Note: the PDK is modified. The flow below ran on ASAP7 with modified .lib files, in which the cells' delays, pin capacitances and power were randomly rescaled. The results are therefore not those of the original ASAP7. The other PDK files (.lef, .gds, wire RC) are unchanged.

<file path="src/rtl/lcd_char_driver_if.sv">
// Display-list and LCD pin bundle for lcd_char_driver.
//   char_in    : character byte returned by the display list (one cycle after index)
//   index      : character index requested from the display list
//   lcd_rs     : 0 = command, 1 = data
//   lcd_rw     : write-only, tied low
//   lcd_e      : LCD enable strobe
//   lcd_data   : LCD 8-bit data bus
//   init_done  : power-up init sequence finished
//   frame_done : one-cycle pulse after the last character's post-transfer wait
// master = the driver, slave = display list / LCD / observer side.
interface lcd_char_driver_if;
    logic [7:0] char_in;
    logic [4:0] index;
    logic       lcd_rs;
    logic       lcd_rw;
    logic       lcd_e;
    logic [7:0] lcd_data;
    logic       init_done;
    logic       frame_done;

    modport master (
        input  char_in,
        output index, lcd_rs, lcd_rw, lcd_e, lcd_data, init_done, frame_done
    );

    modport slave (
        output char_in,
        input  index, lcd_rs, lcd_rw, lcd_e, lcd_data, init_done, frame_done
    );
endinterface

</file>
<file path="src/rtl/lcd_char_driver.sv">
// HD44780 16x2 character LCD driver, 8-bit write-only mode.
// Runs the power-up init command list, then refreshes both lines forever:
// 0x80, chars 0..15, 0xC0, chars 16..31, idle gap, repeat.
// Ports:
//   clk : system clock
//   rst : synchronous active-high reset (full restart from power-up wait)
//   bus : lcd_char_driver_if.master (display-list index/char_in, LCD pins,
//         init_done, frame_done)
// Every byte goes through SETUP (E low) -> EHIGH -> HOLD (E low) -> WAIT.
// All timing phases share one 24-bit down-counter; every *_CYC must be >= 1
// and SETUP_CYC must be >= 2.
module lcd_char_driver #(
    parameter int unsigned PWRUP_CYC    = 750000,
    parameter int unsigned SETUP_CYC    = 4,
    parameter int unsigned E_HIGH_CYC   = 25,
    parameter int unsigned HOLD_CYC     = 4,
    parameter int unsigned CMD_WAIT_CYC = 2500,
    parameter int unsigned CLR_WAIT_CYC = 100000,
    parameter int unsigned REFRESH_CYC  = 500000
) (
    input  logic               clk,
    input  logic               rst,
    lcd_char_driver_if.master  bus
);

    localparam logic [23:0] L_PWRUP   = 24'(PWRUP_CYC);
    localparam logic [23:0] L_SETUP   = 24'(SETUP_CYC);
    localparam logic [23:0] L_EHIGH   = 24'(E_HIGH_CYC);
    localparam logic [23:0] L_HOLD    = 24'(HOLD_CYC);
    localparam logic [23:0] L_CMD     = 24'(CMD_WAIT_CYC);
    localparam logic [23:0] L_CLR     = 24'(CLR_WAIT_CYC);
    localparam logic [23:0] L_REFRESH = 24'(REFRESH_CYC);

    typedef enum logic [2:0] {
        ST_PWRUP, ST_INIT, ST_ADDR1, ST_CHAR, ST_ADDR2, ST_REFRESH
    } state_t;

    typedef enum logic [1:0] {
        PH_SETUP, PH_EHIGH, PH_HOLD, PH_WAIT
    } phase_t;

    state_t      state, state_n;
    state_t      nxt, nxt_n;       // state to enter once the current WAIT expires
    phase_t      phase, phase_n;
    logic [23:0] cnt, cnt_n;
    logic [2:0]  step, step_n;     // position in the init command list
    logic [4:0]  index, index_n;
    logic        rs, rs_n;
    logic        e, e_n;
    logic [7:0]  data, data_n;
    logic        init_done, init_done_n;
    logic        frame_done, frame_done_n;
    logic [7:0]  byte_sel;
    logic        last;

    function automatic logic [7:0] init_cmd(input logic [2:0] s);
        case (s)
            3'd0, 3'd1: init_cmd = 8'h38;
            3'd2:       init_cmd = 8'h0C;
            3'd3:       init_cmd = 8'h06;
            default:    init_cmd = 8'h01;
        endcase
    endfunction

    // Phases load their full length on entry and end in the cycle cnt == 1.
    assign last = (cnt == 24'd1);

    always_comb begin
        byte_sel = init_cmd(step);
        case (state)
            ST_ADDR1: byte_sel = 8'h80;
            ST_ADDR2: byte_sel = 8'hC0;
            ST_CHAR:  byte_sel = bus.char_in;
            default:  ;
        endcase
    end

    always_comb begin
        state_n      = state;
        nxt_n        = nxt;
        phase_n      = phase;
        cnt_n        = cnt - 24'd1;
        step_n       = step;
        index_n      = index;
        rs_n         = rs;
        e_n          = e;
        data_n       = data;
        init_done_n  = init_done;
        frame_done_n = 1'b0;

        case (state)
            ST_PWRUP: begin
                // cnt is 0 only in the first cycle after reset: that cycle
                // counts as the first of the power-up wait.
                if (cnt == 24'd1 || (cnt == 24'd0 && L_PWRUP == 24'd1)) begin
                    state_n = ST_INIT;
                    step_n  = 3'd0;
                    phase_n = PH_SETUP;
                    cnt_n   = L_SETUP;
                end else if (cnt == 24'd0) begin
                    cnt_n = L_PWRUP - 24'd1;
                end
            end

            ST_REFRESH: begin
                if (last) begin
                    state_n = ST_ADDR1;
                    phase_n = PH_SETUP;
                    cnt_n   = L_SETUP;
                end
            end

            default: begin
                case (phase)
                    PH_SETUP: begin
                        // Load at the end of the first SETUP cycle; index was
                        // moved at the start of the previous WAIT, so char_in
                        // already reflects it.
                        if (cnt == L_SETUP) begin
                            rs_n   = (state == ST_CHAR);
                            data_n = byte_sel;
                        end
                        if (last) begin
                            phase_n = PH_EHIGH;
                            cnt_n   = L_EHIGH;
                            e_n     = 1'b1;
                        end
                    end

                    PH_EHIGH: begin
                        if (last) begin
                            phase_n = PH_HOLD;
                            cnt_n   = L_HOLD;
                            e_n     = 1'b0;
                        end
                    end

                    PH_HOLD: begin
                        if (last) begin
                            phase_n = PH_WAIT;
                            cnt_n   = (!rs && data == 8'h01) ? L_CLR : L_CMD;
                            // Advance index/step now so the registered display
                            // list has the whole WAIT to catch up.
                            case (state)
                                ST_INIT: begin
                                    if (step == 3'd4) nxt_n = ST_ADDR1;
                                    else begin
                                        nxt_n  = ST_INIT;
                                        step_n = step + 3'd1;
                                    end
                                end
                                ST_ADDR1, ST_ADDR2: nxt_n = ST_CHAR;
                                default: begin
                                    if (index == 5'd31) begin
                                        index_n = 5'd0;
                                        nxt_n   = ST_REFRESH;
                                    end else begin
                                        index_n = index + 5'd1;
                                        nxt_n   = (index == 5'd15) ? ST_ADDR2 : ST_CHAR;
                                    end
                                end
                            endcase
                        end
                    end

                    default: begin
                        if (last) begin
                            state_n = nxt;
                            if (nxt == ST_REFRESH) begin
                                frame_done_n = 1'b1;
                                cnt_n        = L_REFRESH;
                            end else begin
                                phase_n = PH_SETUP;
                                cnt_n   = L_SETUP;
                                // Only the end of the init list reaches ADDR1 via WAIT.
                                if (nxt == ST_ADDR1) init_done_n = 1'b1;
                            end
                        end
                    end
                endcase
            end
        endcase
    end

    always_ff @(posedge clk) begin
        if (rst) begin
            state      <= ST_PWRUP;
            nxt        <= ST_INIT;
            phase      <= PH_SETUP;
            cnt        <= 24'd0;
            step       <= 3'd0;
            index      <= 5'd0;
            rs         <= 1'b0;
            e          <= 1'b0;
            data       <= 8'h00;
            init_done  <= 1'b0;
            frame_done <= 1'b0;
        end else begin
            state      <= state_n;
            nxt        <= nxt_n;
            phase      <= phase_n;
            cnt        <= cnt_n;
            step       <= step_n;
            index      <= index_n;
            rs         <= rs_n;
            e          <= e_n;
            data       <= data_n;
            init_done  <= init_done_n;
            frame_done <= frame_done_n;
        end
    end

    assign bus.index      = index;
    assign bus.lcd_rs     = rs;
    assign bus.lcd_rw     = 1'b0;
    assign bus.lcd_e      = e;
    assign bus.lcd_data   = data;
    assign bus.init_done  = init_done;
    assign bus.frame_done = frame_done;

endmodule
</file>
<file path="src/flat_wrapper.sv">
// flat-port wrapper written by rule: the top's interface ports become plain ports
module lcd_char_driver_flat 
#(
    parameter int unsigned PWRUP_CYC    = 750000,
    parameter int unsigned SETUP_CYC    = 4,
    parameter int unsigned E_HIGH_CYC   = 25,
    parameter int unsigned HOLD_CYC     = 4,
    parameter int unsigned CMD_WAIT_CYC = 2500,
    parameter int unsigned CLR_WAIT_CYC = 100000,
    parameter int unsigned REFRESH_CYC  = 500000
)
  (clk, rst, bus_char_in, bus_index, bus_lcd_rs, bus_lcd_rw, bus_lcd_e, bus_lcd_data, bus_init_done, bus_frame_done);
  lcd_char_driver_if bus_i ();
  input  logic clk;
  input  logic rst;
  input wire logic [$bits(bus_i.char_in)-1:0] bus_char_in;
  output wire logic [$bits(bus_i.index)-1:0] bus_index;
  output wire logic [$bits(bus_i.lcd_rs)-1:0] bus_lcd_rs;
  output wire logic [$bits(bus_i.lcd_rw)-1:0] bus_lcd_rw;
  output wire logic [$bits(bus_i.lcd_e)-1:0] bus_lcd_e;
  output wire logic [$bits(bus_i.lcd_data)-1:0] bus_lcd_data;
  output wire logic [$bits(bus_i.init_done)-1:0] bus_init_done;
  output wire logic [$bits(bus_i.frame_done)-1:0] bus_frame_done;
  assign bus_i.char_in = bus_char_in;
  assign bus_index = bus_i.index;
  assign bus_lcd_rs = bus_i.lcd_rs;
  assign bus_lcd_rw = bus_i.lcd_rw;
  assign bus_lcd_e = bus_i.lcd_e;
  assign bus_lcd_data = bus_i.lcd_data;
  assign bus_init_done = bus_i.init_done;
  assign bus_frame_done = bus_i.frame_done;
  lcd_char_driver #(.PWRUP_CYC(PWRUP_CYC), .SETUP_CYC(SETUP_CYC), .E_HIGH_CYC(E_HIGH_CYC), .HOLD_CYC(HOLD_CYC), .CMD_WAIT_CYC(CMD_WAIT_CYC), .CLR_WAIT_CYC(CLR_WAIT_CYC), .REFRESH_CYC(REFRESH_CYC)) u_core (.clk(clk), .rst(rst), .bus(bus_i));
endmodule
</file>
<file path="config.mk">
export PLATFORM = asap7
export DESIGN_NAME = lcd_char_driver_flat
export DESIGN_NICKNAME = d
export VERILOG_FILES = /design/src/rtl/lcd_char_driver_if.sv /design/src/rtl/lcd_char_driver.sv /design/src/flat_wrapper.sv
export SDC_FILE = /design/constraint.sdc
export NUM_CORES = 1
export LEC_CHECK = 0
export BUFFER_PORTS_ARGS = -buffer_cell BUFx2_ASAP7_75t_R
export CORE_MARGIN = 0.5
export CORE_UTILIZATION = 59
export CORNER = WC
export DETAILED_ROUTE_END_ITERATION = 10
export PLACE_DENSITY = 0.8
export SYNTH_ARGS = -nofsm -noshare
export SYNTH_HDL_FRONTEND = slang
export SYNTH_SLANG_ARGS = --single-unit
export WC_NLDM_LIB_FILES = /design/modified/asap7sc7p5t_AO_RVT_SS_nldm_211120.lib /design/modified/asap7sc7p5t_INVBUF_RVT_SS_nldm_220122.lib /design/modified/asap7sc7p5t_OA_RVT_SS_nldm_211120.lib /design/modified/asap7sc7p5t_SIMPLE_RVT_SS_nldm_211120.lib /design/modified/asap7sc7p5t_SEQ_RVT_SS_nldm_220123.lib
</file>
<file path="constraint.sdc">
# times in ps, capacitances in fF
create_clock -name clk -period 420 [get_ports clk]
set_clock_uncertainty 15 [all_clocks]
set_input_delay 42 -clock clk [delete_from_list [all_inputs] [get_ports clk]]
set_output_delay 42 -clock clk [all_outputs]
set_load 5 [all_outputs]
</file>
<file path="asap7_excerpts/config.mk">
# From asap7/config.mk (excerpt)
# A value set with ?= is a default, which the design's own settings replace.
export DONT_USE_CELLS          = *x1p*_ASAP7* *xp*_ASAP7*
export DONT_USE_CELLS          += SDF* ICG*
export MIN_ROUTING_LAYER       ?= M2
export MIN_CLK_ROUTING_LAYER   ?= M4
export MAX_ROUTING_LAYER       ?= M7
</file>
<file path="asap7_excerpts/tech.lef">
# From asap7/lef/asap7_tech_1x_201209.lef (excerpt)
LAYER M1
  TYPE ROUTING ;
  DIRECTION VERTICAL ;
  PITCH 0.036 ;
  WIDTH 0.018 ;
END M1
LAYER M2
  TYPE ROUTING ;
  DIRECTION HORIZONTAL ;
  WIDTH 0.018 ;
  PITCH 0.045 0.036 ;
END M2
LAYER M3
  TYPE ROUTING ;
  DIRECTION VERTICAL ;
  PITCH 0.036 ;
  WIDTH 0.018 ;
END M3
LAYER M4
  TYPE ROUTING ;
  DIRECTION HORIZONTAL ;
  PITCH 0.048 ;
  WIDTH 0.024 ;
END M4
LAYER M5
  TYPE ROUTING ;
  DIRECTION VERTICAL ;
  PITCH 0.048 ;
  WIDTH 0.024 ;
END M5
LAYER M6
  TYPE ROUTING ;
  DIRECTION HORIZONTAL ;
  PITCH 0.064 ;
  WIDTH 0.032 ;
END M6
LAYER M7
  TYPE ROUTING ;
  DIRECTION VERTICAL ;
  PITCH 0.064 ;
  WIDTH 0.032 ;
  TYPE ROUTING ;
  DIRECTION VERTICAL ;
END M7
# From asap7/lef/asap7sc7p5t_28_R_1x_220121a.lef (excerpt)
SITE asap7sc7p5t
  CLASS CORE ;
  SIZE 0.054 BY 0.270 ;
END asap7sc7p5t
</file>
<file path="asap7_excerpts/setRC.tcl">
# From asap7/setRC.tcl (excerpt)
# Resistance in kohm and capacitance in fF, per um of wire. Final timing uses extracted values instead.
set_layer_rc -layer M2 -resistance 4.62311E-02 -capacitance 1.84542E-01
set_layer_rc -layer M3 -resistance 3.63251E-02 -capacitance 1.53955E-01
set_layer_rc -layer M4 -resistance 2.03083E-02 -capacitance 1.89434E-01
set_layer_rc -layer M5 -resistance 1.93005E-02 -capacitance 1.71593E-01
set_layer_rc -layer M6 -resistance 1.18619E-02 -capacitance 1.76146E-01
set_layer_rc -layer M7 -resistance 1.25311E-02 -capacitance 1.47030E-01
set_wire_rc -signal -resistance 3.23151E-02 -capacitance 1.73323E-01
set_wire_rc -clock -resistance 5.13971E-02 -capacitance 1.44549E-01
</file>
<file path="asap7_excerpts/modified/cells.lib">
/* modified .lib: these are not the original PDK's values */
/* Excerpt of the modified library that the flow read. Cells: for some kinds of gate, the type with
   the most instances after synthesis. Some cells of the worst setup path after layout are included.
   Some of that path's arcs have their delay table, with only the index points near the path's slews
   and loads. Of an arc's conditions, only those that set its delay on the path are kept. The other
   tables are samples, cut to their first index points. Units and nominal conditions, the same in
   each file, are given once. Everything else is left out. */
/* /design/modified/asap7sc7p5t_AO_RVT_SS_nldm_211120.lib (modified) */
library (asap7sc7p5t_AO_RVT_SS_nldm_211120) {
  delay_model : table_lookup;
  capacitive_load_unit (1,ff);
  leakage_power_unit : "1pW";
  time_unit : "1ps";
  voltage_unit : "1V";
  nom_voltage : 0.63;
  lu_table_template (delay_template_7x7_x1) {
    variable_1 : input_net_transition;
    variable_2 : total_output_net_capacitance;
  }
  cell (AO21x1_ASAP7_75t_R) {
    area : 0.08748;
    pin (Y) {
      direction : output;
      function : "(A1 * A2) + (B)";
      timing () {
        related_pin : "B";
        timing_sense : positive_unate;
        timing_type : combinational;
        when : "(!A1 * A2)";
        cell_rise (delay_template_7x7_x1) {
          index_1 ("5, 10, 20, 40");
          index_2 ("0.72, 1.44");
          values ( \
            "17.0992, 21.407", \
            "18.689, 22.976", \
            "21.7531, 26.0363", \
            "26.6888, 31.0328" \
          );
        }
      }
    }
    pin (A1) {
      direction : input;
      capacitance : 0.463055;
      rise_capacitance : 0.463055;
      fall_capacitance : 0.456354;
    }
    pin (A2) {
      direction : input;
      capacitance : 0.475427;
      rise_capacitance : 0.475213;
      fall_capacitance : 0.475427;
    }
    pin (B) {
      direction : input;
      capacitance : 0.476227;
      rise_capacitance : 0.472807;
      fall_capacitance : 0.476227;
    }
  }
  cell (AOI21x1_ASAP7_75t_R) {
    area : 0.11664;
    leakage_power () {
      value : 2351.4;
    }
    pin (Y) {
      direction : output;
      function : "(!A1 * !B) + (!A2 * !B)";
    }
    pin (A1) {
      direction : input;
      capacitance : 0.926505;
      rise_capacitance : 0.918729;
      fall_capacitance : 0.926505;
    }
    pin (A2) {
      direction : input;
      capacitance : 0.796817;
      rise_capacitance : 0.796817;
      fall_capacitance : 0.794793;
    }
    pin (B) {
      direction : input;
      capacitance : 0.959715;
      rise_capacitance : 0.959715;
      fall_capacitance : 0.957816;
    }
  }
}
/* /design/modified/asap7sc7p5t_INVBUF_RVT_SS_nldm_220122.lib (modified) */
library (asap7sc7p5t_INVBUF_RVT_SS_nldm_211120) {
  lu_table_template (delay_template_7x7_x1) {
    variable_1 : input_net_transition;
    variable_2 : total_output_net_capacitance;
  }
  cell (BUFx2_ASAP7_75t_R) {
    area : 0.0729;
    leakage_power () {
      value : 1527.58;
    }
    pin (Y) {
      direction : output;
      function : "A";
      timing () {
        related_pin : "A";
        timing_sense : positive_unate;
        timing_type : combinational;
        cell_rise (delay_template_7x7_x1) {
          index_1 ("5, 10, 20");
          index_2 ("1.44, 2.88");
          values ( \
            "18.3053, 22.2786", \
            "19.7281, 23.7192", \
            "22.4228, 26.3778" \
          );
        }
      }
    }
    pin (A) {
      direction : input;
      capacitance : 0.39507;
      rise_capacitance : 0.39507;
      fall_capacitance : 0.394973;
    }
  }
  cell (INVx1_ASAP7_75t_R) {
    area : 0.04374;
    leakage_power () {
      value : 806.16;
    }
    pin (Y) {
      direction : output;
      function : "!A";
      timing () {
        related_pin : "A";
        timing_sense : negative_unate;
        timing_type : combinational;
        cell_rise (delay_template_7x7_x1) {
          index_1 ("5, 10");
          index_2 ("0.72, 1.44");
          values ( \
            "5.86226, 8.62775", \
            "6.90625, 9.69081" \
          );
        }
      }
    }
    pin (A) {
      direction : input;
      capacitance : 0.630855;
      rise_capacitance : 0.630855;
      fall_capacitance : 0.630142;
    }
  }
}
/* /design/modified/asap7sc7p5t_OA_RVT_SS_nldm_211120.lib (modified) */
library (asap7sc7p5t_OA_RVT_SS_nldm_211120) {
  lu_table_template (delay_template_7x7_x1) {
    variable_1 : input_net_transition;
    variable_2 : total_output_net_capacitance;
  }
  cell (OA21x2_ASAP7_75t_R) {
    area : 0.10206;
    leakage_power () {
      value : 4142.83;
    }
    pin (Y) {
      direction : output;
      function : "(A1 * B) + (A2 * B)";
      timing () {
        related_pin : "A1";
        timing_sense : positive_unate;
        timing_type : combinational;
        cell_rise (delay_template_7x7_x1) {
          index_1 ("5, 10");
          index_2 ("1.44, 2.88, 5.76");
          values ( \
            "25.9697, 30.9596, 39.6689", \
            "27.2864, 32.2832, 40.9953" \
          );
        }
      }
    }
    pin (A1) {
      direction : input;
      capacitance : 0.456574;
      rise_capacitance : 0.452415;
      fall_capacitance : 0.456574;
    }
    pin (A2) {
      direction : input;
      capacitance : 0.483202;
      rise_capacitance : 0.483202;
      fall_capacitance : 0.482509;
    }
    pin (B) {
      direction : input;
      capacitance : 0.473131;
      rise_capacitance : 0.473131;
      fall_capacitance : 0.467737;
    }
  }
}
/* /design/modified/asap7sc7p5t_SIMPLE_RVT_SS_nldm_211120.lib (modified) */
library (asap7sc7p5t_SIMPLE_RVT_SS_nldm_211120) {
  lu_table_template (delay_template_7x7_x1) {
    variable_1 : input_net_transition;
    variable_2 : total_output_net_capacitance;
  }
  power_lut_template (power_template_7x7_x1) {
    variable_1 : input_transition_time;
    variable_2 : total_output_net_capacitance;
  }
  cell (AND3x1_ASAP7_75t_R) {
    area : 0.08748;
    leakage_power () {
      value : 1598.27;
    }
    pin (Y) {
      direction : output;
      function : "(A * B * C)";
      timing () {
        related_pin : "A";
        timing_sense : positive_unate;
        timing_type : combinational;
        cell_rise (delay_template_7x7_x1) {
          index_1 ("20, 40, 80");
          index_2 ("2.88, 5.76, 11.52");
          values ( \
            "37.268, 50.74, 77.0229", \
            "41.41, 54.8807, 81.1814", \
            "48.1281, 61.6786, 88.013" \
          );
        }
      }
      internal_power () {
        related_pin : "C";
        rise_power (power_template_7x7_x1) {
          index_1 ("5, 10");
          index_2 ("0.72, 1.44, 2.88");
          values ( \
            "0.0969252, 0.100527, 0.10423", \
            "0.0946121, 0.0981338, 0.101834" \
          );
        }
      }
    }
    pin (A) {
      direction : input;
      capacitance : 0.548668;
      rise_capacitance : 0.547046;
      fall_capacitance : 0.548668;
    }
    pin (B) {
      direction : input;
      capacitance : 0.511133;
      rise_capacitance : 0.511133;
      fall_capacitance : 0.501984;
    }
    pin (C) {
      direction : input;
      capacitance : 0.510343;
      rise_capacitance : 0.510343;
      fall_capacitance : 0.499426;
    }
  }
  cell (AND4x2_ASAP7_75t_R) {
    area : 0.11664;
    pin (Y) {
      direction : output;
      function : "(A * B * C * D)";
      timing () {
        related_pin : "B";
        timing_sense : positive_unate;
        timing_type : combinational;
        cell_rise (delay_template_7x7_x1) {
          index_1 ("20, 40, 80");
          index_2 ("5.76, 11.52, 23.04");
          values ( \
            "51.8438, 66.4966, 93.4985", \
            "55.1944, 69.8263, 96.8412", \
            "61.8852, 76.5593, 103.464" \
          );
        }
      }
    }
    pin (A) {
      direction : input;
      capacitance : 0.551918;
      rise_capacitance : 0.551509;
      fall_capacitance : 0.551918;
    }
    pin (B) {
      direction : input;
      capacitance : 0.510145;
      rise_capacitance : 0.510145;
      fall_capacitance : 0.500609;
    }
    pin (C) {
      direction : input;
      capacitance : 0.506516;
      rise_capacitance : 0.506516;
      fall_capacitance : 0.496073;
    }
    pin (D) {
      direction : input;
      capacitance : 0.524189;
      rise_capacitance : 0.524189;
      fall_capacitance : 0.512559;
    }
  }
  cell (AND5x1_ASAP7_75t_R) {
    area : 0.11664;
    pin (Y) {
      direction : output;
      function : "(A * B * C * D * E)";
      timing () {
        related_pin : "D";
        timing_sense : positive_unate;
        timing_type : combinational;
        cell_rise (delay_template_7x7_x1) {
          index_1 ("20, 40, 80, 160");
          index_2 ("5.76, 11.52, 23.04");
          values ( \
            "66.9829, 93.8009, 146.286", \
            "69.549, 96.3719, 148.866", \
            "73.9664, 100.797, 153.295", \
            "81.1821, 108.286, 160.858" \
          );
        }
      }
    }
    pin (A) {
      direction : input;
      capacitance : 0.481024;
      rise_capacitance : 0.479277;
      fall_capacitance : 0.481024;
    }
    pin (B) {
      direction : input;
      capacitance : 0.433086;
      rise_capacitance : 0.433086;
      fall_capacitance : 0.423627;
    }
    pin (C) {
      direction : input;
      capacitance : 0.431762;
      rise_capacitance : 0.431762;
      fall_capacitance : 0.420615;
    }
    pin (D) {
      direction : input;
      capacitance : 0.431474;
      rise_capacitance : 0.431474;
      fall_capacitance : 0.420947;
    }
    pin (E) {
      direction : input;
      capacitance : 0.469494;
      rise_capacitance : 0.469494;
      fall_capacitance : 0.456673;
    }
  }
  cell (NAND2x1_ASAP7_75t_R) {
    area : 0.08748;
    leakage_power () {
      value : 1662.44;
    }
    pin (Y) {
      direction : output;
      function : "(!A) + (!B)";
      timing () {
        related_pin : "A";
        timing_sense : negative_unate;
        timing_type : combinational;
        cell_rise (delay_template_7x7_x1) {
          index_1 ("5, 10");
          index_2 ("0.72, 1.44");
          values ( \
            "8.60483, 11.3333", \
            "9.55001, 12.3019" \
          );
        }
      }
    }
    pin (A) {
      direction : input;
      capacitance : 0.813911;
      rise_capacitance : 0.813911;
      fall_capacitance : 0.78533;
    }
    pin (B) {
      direction : input;
      capacitance : 0.813511;
      rise_capacitance : 0.81343;
      fall_capacitance : 0.813511;
    }
  }
  cell (NOR2x1_ASAP7_75t_R) {
    area : 0.08748;
    leakage_power () {
      value : 1636.56;
    }
    pin (Y) {
      direction : output;
      function : "(!A * !B)";
      timing () {
        related_pin : "A";
        timing_sense : negative_unate;
        timing_type : combinational;
        cell_rise (delay_template_7x7_x1) {
          index_1 ("5, 10");
          index_2 ("0.72, 1.44, 2.88");
          values ( \
            "7.53014, 10.0412, 15.0085", \
            "8.41147, 10.9412, 15.9289" \
          );
        }
      }
    }
    pin (A) {
      direction : input;
      capacitance : 1.07183;
      rise_capacitance : 1.04092;
      fall_capacitance : 1.07183;
    }
    pin (B) {
      direction : input;
      capacitance : 1.08945;
      rise_capacitance : 1.08945;
      fall_capacitance : 1.08748;
    }
  }
  cell (OR3x1_ASAP7_75t_R) {
    area : 0.08748;
    leakage_power () {
      value : 1718.49;
    }
    pin (Y) {
      direction : output;
      function : "(A) + (B) + (C)";
      timing () {
        related_pin : "A";
        timing_sense : positive_unate;
        timing_type : combinational;
        cell_rise (delay_template_7x7_x1) {
          index_1 ("5, 10");
          index_2 ("0.72, 1.44, 2.88");
          values ( \
            "11.1655, 13.9941, 19.4143", \
            "12.1777, 15.0202, 20.4659" \
          );
        }
      }
    }
    pin (A) {
      direction : input;
      capacitance : 0.598605;
      rise_capacitance : 0.598605;
      fall_capacitance : 0.597799;
    }
    pin (B) {
      direction : input;
      capacitance : 0.556884;
      rise_capacitance : 0.549697;
      fall_capacitance : 0.556884;
    }
    pin (C) {
      direction : input;
      capacitance : 0.557452;
      rise_capacitance : 0.547714;
      fall_capacitance : 0.557452;
    }
  }
  cell (TIELOx1_ASAP7_75t_R) {
    area : 0.04374;
    leakage_power () {
      value : 2.59198;
    }
    pin (L) {
      direction : output;
      function : "0";
    }
  }
  cell (XNOR2x2_ASAP7_75t_R) {
    area : 0.16038;
    leakage_power () {
      value : 4788.74;
    }
    pin (Y) {
      direction : output;
      function : "(A * B) + (!A * !B)";
      timing () {
        related_pin : "A";
        timing_sense : positive_unate;
        timing_type : combinational;
        when : "B";
        cell_rise (delay_template_7x7_x1) {
          index_1 ("5, 10");
          index_2 ("1.44, 2.88, 5.76");
          values ( \
            "31.9036, 37.7915, 47.9646", \
            "33.2277, 39.1176, 49.2917" \
          );
        }
      }
      internal_power () {
        related_pin : "B";
        when : "!A";
        rise_power (power_template_7x7_x1) {
          index_1 ("5, 10, 20");
          index_2 ("1.44, 2.88");
          values ( \
            "0.561722, 0.569736", \
            "0.556582, 0.564428", \
            "0.551512, 0.559403" \
          );
        }
      }
    }
    pin (A) {
      direction : input;
      capacitance : 0.902191;
      rise_capacitance : 0.901377;
      fall_capacitance : 0.902191;
    }
    pin (B) {
      direction : input;
      capacitance : 0.858791;
      rise_capacitance : 0.858791;
      fall_capacitance : 0.773648;
    }
  }
}
/* /design/modified/asap7sc7p5t_SEQ_RVT_SS_nldm_220123.lib (modified) */
library (asap7sc7p5t_SEQ_RVT_SS_nldm_220123) {
  lu_table_template (delay_template_7x7) {
    variable_1 : input_net_transition;
    variable_2 : total_output_net_capacitance;
  }
  power_lut_template (passive_power_template_7x1) {
    variable_1 : input_transition_time;
  }
  cell (DFFHQNx1_ASAP7_75t_R) {
    area : 0.2916;
    leakage_power () {
      value : 4816.81;
    }
    pin (QN) {
      direction : output;
      function : "IQN";
      timing () {
        related_pin : "CLK";
        timing_sense : non_unate;
        timing_type : rising_edge;
        cell_rise (delay_template_7x7) {
          index_1 ("20, 40, 80, 160");
          index_2 ("2.88, 5.76");
          values ( \
            "80.3463, 98.2948", \
            "86.1245, 104.07", \
            "94.9331, 112.88", \
            "107.431, 125.383" \
          );
        }
      }
    }
    pin (CLK) {
      direction : input;
      capacitance : 0.460037;
      rise_capacitance : 0.459964;
      fall_capacitance : 0.460037;
      internal_power () {
        when : "(!D * !QN)";
        fall_power (passive_power_template_7x1) {
          index_1 ("5, 10");
          values ( \
            "0.464841, 0.462675" \
          );
        }
      }
    }
    pin (D) {
      direction : input;
      capacitance : 0.540468;
      rise_capacitance : 0.540468;
      fall_capacitance : 0.534217;
    }
    ff (IQN,IQNN) {
      clocked_on : "CLK";
      next_state : "!D";
    }
  }
}
</file>
# results with the modified .lib
# == The excerpt's cells in the synthesized netlist ==
# synth_cells_by_type
cell_type,count,total_area_um2
DFFHQNx1,52,15.163
INVx1,36,1.575
AND3x1,29,2.537
XNOR2x2,20,3.208
OA21x2,18,1.837
BUFx2,18,1.312
NAND2x1,12,1.050
AND5x1,10,1.166
AOI21x1,9,1.050
AO21x1,9,0.787
NOR2x1,9,0.787
AND4x2,6,0.700
OR3x1,6,0.525
TIELOx1,1,0.044
other types (29),118,14.697
total,353,46.437

# == Worst setup path after layout, arc by arc ==
# With extracted wires. A load is pins plus wire; the timer also models wire resistance, so a delay can differ from the table's value at that load.
# layout_launch
path_kind,register to register
launch_clock_arrival_ps,62.1
# layout_path_arcs
cell_type,pins,edge_in_out,input_wire_delay_ps,in_slew_ps,fanout,output_load_fF,arc_delay_ps,t_out_ps
DFFHQNx1,CLK->QN,rise->rise,0.0,55.4,6,4.80,101.2,163.3
AND5x1,A->Y,rise->rise,0.5,74.6,4,3.17,60.0,223.8
AND3x1,A->Y,rise->rise,0.3,42.6,5,3.19,43.1,267.2
AND4x2,B->Y,rise->rise,0.4,39.7,8,6.38,56.0,323.5
AND5x1,D->Y,rise->rise,1.6,45.2,1,0.59,46.0,371.2
AO21x1,B->Y,rise->rise,0.0,17.0,1,0.73,20.9,392.2
# layout_capture
t_arrival_ps,392.2
t_required_ps,451.4
slack_ps,59.2

# results with the modified .lib
==> summary.md <==
| Metric | Value |
|---|---|
| Power Density | roughly 12,000 mW/mm^2 |
| Clock tree buffer depth | 2 |
| CP Max Fanout | 8 |
| Status | finished clean |
| Fraction of layout cells with a size suffix above 1 | ~39% |
| I/O pins | 28 |
| Overflow after GRT | 0 |
| Final #Nets | around 370 |
| Vias in the first global route | 2,913 |
| Final Max Tran Viols | 0 |
| GRT Total Usage | 9.88% |
| TritonRoute pass-1 iters | 4 |
| Distinct cell type count after synthesis | 43 |
| Total negative slack | 0 ps |
| Yosys reg bits | between 50 and 60 |
| Main flop type after synthesis | DFFHQNx1 |
| Most frequent CP cell | AND5x1 |
| Syn_area_per_cell | ~0.13 sq um |
| Worst EP required | approximately 450 ps |
| Delay-heaviest family, CP | simple AND/OR/NAND/NOR gates |
| Row count | 32 |
| Cells after Synth | 353 |
| Leakage Power | just over 800 nW |
| Total power | ~560 uW |
| DIE WIDTH | about 10 um |
| Sequential element share of the synthesized area | about 33% |
| Startpoint class of the critical path | flip-flop |
| Top cell type's share of synthesized area | between 30% and 40% |
| VDD IR max | between 4 and 5 mV |
| Post-synthesis async set-or-reset flop share | 0% |
| Synth area leader | DFFHQNx1 |
| Worst skew pair latency | 64 ps |
| Clock sink total | 52 |
| CTS Buf Count | 5 |
| Antenna Nets Post-Route | 0 |
| Area Overhead vs Synth | 4.90% |
| Slew Limit Headroom | 63.8% |
| GR Util M4 | under 10% |
| GRT Max-Usage Layer | M2 |
| Via count | between 3k and 4k |
| Die height | ~9.9 um |
| Pin count of the biggest net entering global routing | 23 |
| Final setup viols | 0 |
| Synth area leaders | DFFHQNx1, XNOR2x2, AND3x1 |
| # resized after CTS | 0 |
| Slew @ Worst Pin | roughly 120 ps |
| Detail Placement HPWL | ~560 um |
| Routed WL | around 740 um |
| Worst-path clk slew | just under 60 ps |
| Net Count, Synth | approximately 360 |
| Final Hold Vio Count | 0 |
| CP Cell Sequence | AND5x1, AND3x1, AND4x2, AND5x1, AO21x1 |
| IO buf count | 26 |
| CTS tree | done |
| N_diodes | 0 |
| H-Tree Depth | 2 |
| Maximum capacitance violations | 0 |
| RSZ-0062 raised after global routing | no |
| First-pass GRT wire length | 1.27 mm |
| WS Path Type | reg2reg |
| GPL Wtd Cong | roughly 0.54 |
| Yosys warns | 1 |
| Final Cycle Share | approximately 86% |
| Worst path buffer plus inverter count | 0 |
| Hold Crit Class | in2reg |
| Initial Util | approximately three fifths |
| Core area | approximately 76 sq um |
| CTS root buffer | BUFx2 |
| GR Util M3 | between 10% and 20% |
| Vias per cell | between 7 and 8 |
| Netlist Area Pre-Place | 46.4 sq um |
| Crit path launch | u_core.cnt[7]$_SDFF_PP0_ |
| Routed wire per std cell | roughly 1.7 um |
| Fmax | 2770 MHz |
| Endpoint class of the critical path | flip-flop |
| M2 Usage GRT | a little under a quarter |
| Iter 0 DRT Violations | around 80 |
| Layout fillers | 406 |
| Critical Path AT | between 300 and 400 ps |
| Die area | between 90 and 100 sq um |
| Fin crit period | ~360 ps |
| Slowest library cell on the worst path | DFFHQNx1 |
| # DRC | 0 |
| Crit-path max cell delay | a little over 100 ps |
| Worst r2r src | u_core.cnt[7]$_SDFF_PP0_ |
| Min-Delay Startpoint | rst |
[cell type report]
class,count,area (sq um),share of cell area [%]
multi-input cells,232,26.7,54.9
flip-flops and latches,52,15.2,31.1
repair buffers,34,2.58,5.30
well taps,64,1.87,3.83
inverters,36,1.57,3.23
clock buffers,7,0.656,1.35
clock inverters,1,0.0875,0.180
tie cells,1,0.0437,0.0898
[worst register-to-register path: stages, from the launching register on]
cell      delay (ps)
DFFHQNx1         101
AND5x1            61
AND3x1            43
AND4x2            56
AND5x1            48
AO21x1            21
[cells by family (layout without fill, tap and decap cells)]
group | after synthesis | in the layout | share of synthesized area, %
and+or+nand+nor | 133 | 133 | 28.9
AOI/OAI and AO/OA | 75 | 75 | 20.3
buffers and inverters | 68 | 78 | 9.67
DFF | 52 | 52 | 32.7
xor gates and xnor gates | 24 | 24 | 8.35
other | 1 | 1 | 0.0942
[report_power, final]
group	total [mW]	internal, mW	switching [mW]
sequential	0.188	0.164	0.0242
clock	0.0634	0.0264	0.0370
combinational	0.313	0.180	0.133
total	0.565	0.370	0.194
[sequential cells by signal, indices dropped and copies added (netlist names)]
name                   count
u_core.cnt                24
u_core.bus.lcd_data        8
u_core.bus.index           5
u_core.nxt                 3
u_core.state               3
u_core.step                3
u_core.phase               2
u_core.bus.frame_done      1
u_core.bus.init_done       1
u_core.bus.lcd_e           1
u_core.bus.lcd_rs          1
[path summary, 6_finish.rpt]
check                                                         to  slack, ps  depth (start not counted)
worst min register to register  u_core.bus.index[3]$_SDFFE_PP0P_         56                          1
worst max register to register  u_core.bus.index[4]$_SDFFE_PP0P_         59                          5
worst min-delay path                    u_core.cnt[1]$_SDFF_PP0_          5                          2
worst max-delay path            u_core.bus.index[4]$_SDFFE_PP0P_         59                          5
[cell usage in the layout (no fill, tap or decap), types with 2 or more instances in the layout]
| cell type | n |
|---|---|
| AND2x2 | 26 |
| AND2x4 | 2 |
| AND3x1 | 29 |
| AND4x1 | 14 |
| AND4x2 | 6 |
| AND5x1 | 10 |
| AND5x2 | 2 |
| AO21x1 | 9 |
| AO21x2 | 4 |
| AO221x1 | 3 |
| AO31x2 | 3 |
| AO32x1 | 5 |
| AO33x2 | 2 |
| AOI211x1 | 8 |
| AOI21x1 | 9 |
| BUFx2 | 32 |
| BUFx3 | 8 |
| DFFHQNx1 | 52 |
| INVx1 | 36 |
| NAND2x1 | 12 |
| NAND3x1 | 4 |
| NOR2x1 | 9 |
| OA211x2 | 6 |
| OA21x2 | 18 |
| OAI21x1 | 3 |
| OR2x2 | 4 |
| OR3x1 | 6 |
| OR4x1 | 5 |
| OR5x1 | 2 |
| XNOR2x1 | 2 |
| XNOR2x2 | 20 |
| XOR2x2 | 2 |
[stage by stage]
| stage | instance area (sq um) | setup slack, ps | util (%) | hold slack (ps) | instances |
|---|---|---|---|---|---|
| 6_report | 48.7 | 59.2 | 64.1 | 5.05 | 427 |
| 4_1_cts | 48.7 | 61.2 | 64.1 | 6.61 | 427 |
| 5_1_grt | 48.7 | 47.8 | 64.1 | 5.70 | 427 |
| 2_1_floorplan | 46.4 | 83.6 | - | 52.6 | 353 |
| 3_5_place_dp | 47.9 | 68.3 | 63.0 | 57.0 | 418 |
| 3_3_place_gp | 47.9 | 75.0 | 63.0 | 55.2 | 418 |
[what timing repair did]
action                                 4_1_cts  5_1_grt
endpoints found under the hold margin        1        0
hold buffers                                 1        0
setup buffers                                0        0
[Yosys cell counts (all sizes together) (4+ instances only)]
cell type   n
AND2       28
AND3       30
AND4       20
AND5       12
AO21       13
AO32        5
AOI21       9
AOI211      8
BUF        32
DFFHQN     52
INV        36
NAND2      12
NAND3       4
NOR2        9
OA21       18
OA211       6
OR2         4
OR3         6
OR4         5
XNOR2      22
[per-layer routing]
layer / wire length (um) / part of all wire, %
M5: 20 / 2.7
M2: 315 / 43
M4: 36 / 4.9
M7: 0 / 0
M3: 369 / 50
M6: 0 / 0
(Power assumes the default switching activity.)
